### config.mk
export PLATFORM = asap7
export DESIGN_NAME = board_dump_streamer
export DESIGN_NICKNAME = d
export VERILOG_FILES = /design/src/rtl/board_dump_streamer.sv
export SDC_FILE = /design/constraint.sdc
export NUM_CORES = 1
export LEC_CHECK = 0
export ABC_AREA = 1
export ABC_CLOCK_PERIOD_IN_PS = 380
export BUFFER_PORTS_ARGS = -buffer_cell BUFx3_ASAP7_75t_R
export CAP_MARGIN = 20
export CORE_ASPECT_RATIO = 2
export CORE_UTILIZATION = 50
export CORNER = WC
export CTS_CLUSTER_DIAMETER = 50
export DETAILED_ROUTE_END_ITERATION = 16
export PLACE_DENSITY_LB_ADDON = 0.1
export SYNTH_ARGS = -nofsm -noshare
export SYNTH_HDL_FRONTEND = slang
export SYNTH_SLANG_ARGS = --single-unit
### constraint.sdc
# times in ps, capacitances in fF
create_clock -name clk -period 380 [get_ports clk]
set_input_delay 19 -clock clk [delete_from_list [all_inputs] [get_ports clk]]
set_output_delay 19 -clock clk [all_outputs]
set_load 1 [all_outputs]
### src/rtl/board_dump_streamer.sv
// board_dump_streamer: reads the 81-cell board out of board_memory in row-major
// order and streams one cell per valid/ready transfer. It also counts the blank
// (0) and illegal (10..15) cells seen during the dump.
module board_dump_streamer #(
  parameter int unsigned N_CELLS    = 81,
  parameter int unsigned ROW_LEN    = 9,
  parameter int unsigned RD_LATENCY = 1
) (
  input  logic       clk,
  input  logic       rst_n,
  input  logic       start,
  output logic       mem_read_en,
  output logic [6:0] mem_cell_idx,
  input  logic [3:0] mem_data_out,
  output logic       out_valid,
  input  logic       out_ready,
  output logic [3:0] out_data,
  output logic [6:0] out_index,
  output logic       out_eol,
  output logic       out_last,
  output logic       busy,
  output logic       dump_done,
  output logic [6:0] blank_cnt,
  output logic [6:0] illegal_cnt
);

  localparam int unsigned IDX_W  = 7;
  localparam int unsigned DATA_W = 4;
  localparam int unsigned CNT_W  = 7;
  localparam int unsigned LAT_W  = 2;
  localparam int unsigned COL_W  = 4;

  localparam logic [IDX_W-1:0]  LAST_IDX      = IDX_W'(N_CELLS - 1);
  localparam logic [COL_W-1:0]  LAST_COL      = COL_W'(ROW_LEN - 1);
  localparam logic [LAT_W-1:0]  LAST_WAIT     = LAT_W'(RD_LATENCY - 1);
  localparam logic [DATA_W-1:0] FIRST_ILLEGAL = DATA_W'(10);

  typedef enum logic [2:0] {
    S_IDLE    = 3'd0,
    S_ISSUE   = 3'd1,
    S_WAIT    = 3'd2,
    S_PRESENT = 3'd3,
    S_DONE    = 3'd4
  } state_t;

  state_t           state;
  logic [IDX_W-1:0] idx;
  logic [COL_W-1:0] col;
  logic [LAT_W-1:0] wait_cnt;
  logic             handshake_c;

  // A word leaves the block only when both sides agree in the same cycle.
  assign handshake_c = out_valid && out_ready;

  // Dump sequencer: one outstanding read, captured after the memory latency and
  // held on the stream until the consumer takes it.
  always_ff @(posedge clk or negedge rst_n) begin
    if (!rst_n) begin
      state        <= S_IDLE;
      idx          <= '0;
      col          <= '0;
      wait_cnt     <= '0;
      mem_read_en  <= 1'b0;
      mem_cell_idx <= '0;
      out_valid    <= 1'b0;
      out_data     <= '0;
      out_index    <= '0;
      out_eol      <= 1'b0;
      out_last     <= 1'b0;
      busy         <= 1'b0;
      dump_done    <= 1'b0;
      blank_cnt    <= '0;
      illegal_cnt  <= '0;
    end else begin
      case (state)
        S_IDLE: begin
          if (start) begin
            idx          <= '0;
            col          <= '0;
            blank_cnt    <= '0;
            illegal_cnt  <= '0;
            busy         <= 1'b1;
            mem_cell_idx <= '0;
            mem_read_en  <= 1'b1;
            state        <= S_ISSUE;
          end
        end

        S_ISSUE: begin
          // The strobe was raised on entry; it lasts exactly this one cycle.
          mem_read_en <= 1'b0;
          wait_cnt    <= '0;
          state       <= S_WAIT;
        end

        S_WAIT: begin
          if (wait_cnt == LAST_WAIT) begin
            out_data  <= mem_data_out;
            out_index <= idx;
            out_eol   <= (col == LAST_COL);
            out_last  <= (idx == LAST_IDX);
            out_valid <= 1'b1;
            if (mem_data_out == '0) begin
              blank_cnt <= blank_cnt + CNT_W'(1);
            end
            if (mem_data_out >= FIRST_ILLEGAL) begin
              illegal_cnt <= illegal_cnt + CNT_W'(1);
            end
            state <= S_PRESENT;
          end else begin
            wait_cnt <= wait_cnt + LAT_W'(1);
          end
        end

        S_PRESENT: begin
          if (handshake_c) begin
            out_valid <= 1'b0;
            if (out_last) begin
              dump_done <= 1'b1;
              state     <= S_DONE;
            end else begin
              idx          <= idx + IDX_W'(1);
              col          <= (col == LAST_COL) ? '0 : col + COL_W'(1);
              mem_cell_idx <= idx + IDX_W'(1);
              mem_read_en  <= 1'b1;
              state        <= S_ISSUE;
            end
          end
        end

        S_DONE: begin
          // start seen here is dropped: the block only listens in IDLE.
          dump_done <= 1'b0;
          busy      <= 1'b0;
          state     <= S_IDLE;
        end

        default: begin
          mem_read_en <= 1'b0;
          out_valid   <= 1'b0;
          dump_done   <= 1'b0;
          busy        <= 1'b0;
          state       <= S_IDLE;
        end
      endcase
    end
  end

endmodule

# Yosys cells after proc, flatten, opt, wreduce, memory -nomap -nowiden
# Cells that the tools add are included.
# totals
in_bits	8
elab_cells	92
output_inout_bits	38
reg_bits	47
# op_classes
n_eq_ne	14
n_mux	33
order_cmp	1
bitwise_logic	4
n_addsub	5
reduce_logical	21
# op_table
op	n
7-bit 2-to-1 mux	7
7-bit one-hot mux with 2 select lines	3
7-bit by 1-bit adder with 7-bit output, second input constant	3
4-bit 2-to-1 mux	4
2-bit inequality test, second input constant	8
4-bit AND reduction	4
3-bit 2-to-1 mux	4
3-bit one-hot mux with 4 select lines	1
3-bit AND reduction	3
3-bit OR reduction	3
4-bit one-hot mux with 2 select lines	1
7-bit equality test, second input constant	1
1-bit 2-to-1 mux	7
3-bit by 2-bit equality test with 1-bit output, second input constant	2
1-bit one-hot mux with 3 select lines	2
2-bit AND reduction	3
2-bit nonzero test	3
4-bit by 1-bit adder with 4-bit output, second input constant	1
4-bit equality test, second input constant	1
4-bit greater-or-equal comparator, second input constant	1
4-bit zero test	1
1-bit inverter	4
1-bit one-hot mux with 2 select lines	2
2-bit one-hot mux with 2 select lines	1
8 further kinds	8

# Longest topological paths before layout
# logic_depth
depth_word	5
depth_mapped	8
depth_no_buf	7

# Worst setup path after synthesis
# Ideal clock, no wire load.
# synth_timing
path_type	register -> register
start	register state[2]
end	register col[0]
arrival_ps	380.9
n_path_buf	1
slack_ps	-38.3
period_less_slack_ps	418.3
t_required_ps	342.5
setup_ps	37.5
stages_incl_launch_ff	9
cell_sequence	DFFASRHQNx1 -> INVx3 -> NOR2x2 -> NAND2x2 -> NOR2x1 -> NOR2x1 -> NAND2x1 -> BUFx4f -> OAI21x1
# synth_via
elab_chain_len	3
elab_cells_between_ends	8
cone_classes	4 x eq/ne; 1 x mux; 3 x reduce/logical
# synth_rtl
element	line_no	source
from (decl)	46	state_t state;
from (signal assigned)	59	state <= S_IDLE;
from (signal assigned)	85	state <= S_ISSUE;
from (signal assigned)	93	state <= S_WAIT;
3-bit by 2-bit equality test with 1-bit output / 3-bit zero test (equally long branches)	75	case (state)
2-bit inequality test (no line) / 2-bit nonzero test (equally long branches)	--	
4-bit AND reduction (no line)	--	
to (signal assigned)	123	col <= (col == LAST_COL) ? '0 : col + COL_W'(1);
to (decl)	48	logic [COL_W-1:0] col;
# Several ways; a longest one is shown, not always the timed one.
# A chain may end at the register's enable or synchronous reset.

# Final worst setup path
# layout_timing
start	register state[2]
end	register idx[2]
# layout_via
elab_chain_len	3
elab_cells_between_ends	8
cone_classes	4 x eq/ne; 1 x mux; 3 x reduce/logical
# layout_rtl
element	line_no	source
3-bit by 2-bit equality test with 1-bit output / 3-bit zero test (equally long branches)	75	
2-bit inequality test (no line) / 2-bit nonzero test (equally long branches)	--	
4-bit AND reduction (no line)	--	
to (signal assigned)	122	idx <= idx + IDX_W'(1);
to (decl)	47	logic [IDX_W-1:0] idx;
# Several ways; a longest one is shown, not always the timed one.

==> run_results.csv <==
group,metric,value,unit
run_status,outcome,"complete, no violations",
synthesis,synth_warnings,1,
sta,fmax,2.68,GHz
clocking,cts_buffers,5,
floorplanning,die_h,15.3,um
worst_setup_path,crit_chain,"NAND2x2, NOR2x2, BUFx3, NOR2x1, NOR2x1, NAND2x1, BUFx6f, OAI21x1",
floorplanning,core,85.4,sq um
drt,top_layer_used,"M5",
worst_setup_path,crit_family,"simple AND/OR/NAND/NOR gates",
synthesis,yosysSeqAreaShare,40.5,%
worst_setup_path,cp-start-kind,"flip-flop",
drt,ant_nets,0,
power_and_ir_drop,p_total,0.000548,W
grt,grt_pass1_vias,3126,
place,dpl.hpwl,689,um
clocking,cts_root_buf,"BUFx4",
final_layout,fin_nets,465,
final_layout,utilization,66.1,%
final_layout,drive_above_1_share,26.4,%
sta,fin_setup_tns,0,ps
synthesis,synth_cell_types,28,
place,dp_cells,534,
sta,worstMarginPinSlew,104,ps
grt,track_usage,8.45,%
final_layout,area_growth,28.4,%
drt,wire_per_inst,1.57,um
drt,vias_per_cell,5.84,
clocking,htree_num_levels,2,
floorplanning,num_rows,48,
worst_setup_path,slowest_delay,128,ps
place,portBuffers,45,
floorplanning,io_pins,46,
power_and_ir_drop,ir_worst_vdd,3.25,mV
power_and_ir_drop,leakagePower,640,nW
worst_setup_path,crit_fanout,12,
drt,wl_m2,263,um
sta,hold_viol,0,
hold_path,min_path_type,"in -> reg",
clocking,cts_tree,"built",
worst_setup_path,crit_path_end_kind,"flip-flop",
worst_setup_path,critPathSlowestCell,"DFFASRHQNx1",
flow_run,drv_cap,0,
drt,wl_m3,539,um
sta,period_minus_slack,374,ps
worst_setup_path,cp_data_required_time,459,ps
synthesis,postSynthAreaPerCell,0.133,sq um
clocking,clockBufferDepth,2,
clocking,clock-sinks,47,
drt,first_iter_violations,42,
sta,drv_slew,0,
sta,skew,5.03,ps
sta,rsz0062_at_grt,"yes",
final_layout,instances_no_fill,554,
sta,setup_violations,0,
grt,grt_pass1_wl,1420,um
worst_setup_path,crit_top_cell,"NOR2x1",
drt,totalWireLength,870,um
grt,grt_remaining_overflow,0,
drt,drc_errors,0,
floorplanning,die_area,132,sq um
drt,vias,3235,
synthesis,ys_seq_elements,47,
worst_setup_path,crit_buf_inv,2,
sta,timing.final.crit_share,98.4,%
grt,grt_max_degree,48,
worst_setup_path,cp.arrival,453,ps
clocking,worstSkewPairLatency,83,ps
drt,first_pass_iters,2,
synthesis,synth_area,43.9,sq um
final_layout,diodes,0,
clocking,clk_pin_slew_worst_paths,41,ps
drt,wl_m4,38,um
final_layout,fill_cells,531,
power_and_ir_drop,power_density,9720,nW/um^2
synthesis,syn_inst,331,
floorplanning,die_w,8.63,um
final_layout,multi_input_area,22.4,sq um
floorplanning,start_util,51.5,%
place,routabilityCongestion,0.540,
sta,slew_headroom,67.4,%
final_layout,ff_latch_area,17.8,sq um
worst_setup_path,path_class,"reg -> reg",
## through the flow
stage,hold WS (ps),instance area [sq um],worst slack [ps]
finish,4.33,56.4,6.25
floorplan,-9.25,46.2,-34.8
CTS,2.42,56.1,1.06
global route,0.773,56.4,-5.13
detailed placement,62.9,54.4,3.03
global placement,63.4,54.4,9.15
## flip-flops by register name (all words and copies together), names as in the netlist
register,cells
blank_cnt,7
idx,7
illegal_cnt,7
out_index,7
col,4
out_data,4
state,3
wait_cnt,2
busy,1
dump_done,1
mem_read_en,1
out_eol,1
out_last,1
out_valid,1
## cells by family (layout without fill, tap and decap cells)
logic type | Yosys count | in the layout | synth area share (%)
and+or+nand+nor | 100 | 100 | 22.1
AOI/OAI and AO/OA | 106 | 106 | 26.3
xor gates and xnor gates | 6 | 6 | 2.19
buffers and inverters | 71 | 152 | 8.76
other | 1 | 47 | 0.0995
DFF | 47 | 47 | 40.5
## area by class of cell
class / count / share of cell area (%)
Timing Repair Buffer: 84 / 13.6
Sequential cell: 47 / 31.6
Tie cell: 47 / 3.64
Multi-Input combinational cell: 212 / 39.7
Inverter: 60 / 4.81
Clock inverter: 1 / 0.155
Clock buffer: 7 / 1.52
Tap cell: 96 / 4.96
## worst paths after layout
kind	endpoint	depth (start not counted)	slack [ps]	start
min in group asynchronous	illegal_cnt[1]	4	6	rst_n
max in group asynchronous	out_index[0]	4	333	rst_n
worst min register to register	out_last	1	85	out_last
worst min-delay path	out_data[0]	4	4	mem_data_out[0]
worst max register to register	idx[2]	8	6	state[2]
worst max-delay path	idx[2]	8	6	state[2]
## where the power goes
part / switching, W / internal (W) / total [W]
logic: 0.000200 / 0.000140 / 0.000341
clock network: 0.0000374 / 0.0000335 / 0.0000710
registers: 0.0000196 / 0.000117 / 0.000137
total: 0.000257 / 0.000291 / 0.000548
## tightest hold or removal path: cells and delay by family
family	cells	cell delay [ps]
AOI/OAI and AO/OA	1	26
buffers and inverters	2	49
and+or+nand+nor	1	22
## timing repair
action | in CTS | in global routing
setup endpoints to repair | 3 | 23
hold buffers | 9 | 0
setup buffers | 0 | 3
pin swaps | 1 | 12
endpoints found under the hold margin | 52 | 0
## cells in the mapped netlist
master	n	area share (%)
AND2x2	6	1.2
AND3x1	13	2.6
AND4x1	6	1.4
AO21x1	29	5.8
AO32x1	1	0.27
AOI21x1	11	2.9
AOI22x1	1	0.33
BUFx2	5	0.83
BUFx3	1	0.20
BUFx4f	1	0.27
BUFx6f	4	1.3
DFFASRHQNx1	47	41
INVx1	56	5.6
INVx2	3	0.40
INVx3	1	0.17
NAND2x1	39	7.8
NAND2x2	7	2.3
NAND3x1	2	0.73
NOR2x1	21	4.2
NOR2x2	2	0.66
NOR3x2	1	0.66
OA21x2	2	0.46
OAI21x1	61	16
OAI22x1	1	0.33
OR3x1	2	0.40
OR4x1	1	0.23
TIEHIx1	1	0.10
XOR2x2	6	2.2
## per-layer routing
layer	global-route usage, %	up-vias
M7	0	-
M6	0	0
M5	2.50	0
M4	1.67	35
M3	21.8	110
M2	14.1	1824
M1	-	1266
## cell usage in the layout (no fill, tap or decap), types with 3 or more instances in the layout
master / n
NAND2x1: 39
NAND2x2: 7
NOR2x2: 3
BUFx8: 3
XOR2x2: 6
TIEHIx1: 47
OAI21x1: 61
AO21x1: 29
DFFASRHQNx1: 47
AND2x2: 4
BUFx6f: 10
BUFx2: 24
BUFx4: 5
NOR2x1: 20
AND4x1: 6
AND3x1: 13
BUFx3: 49
INVx1: 56
AOI21x1: 11
(Power assumes the default switching activity.)
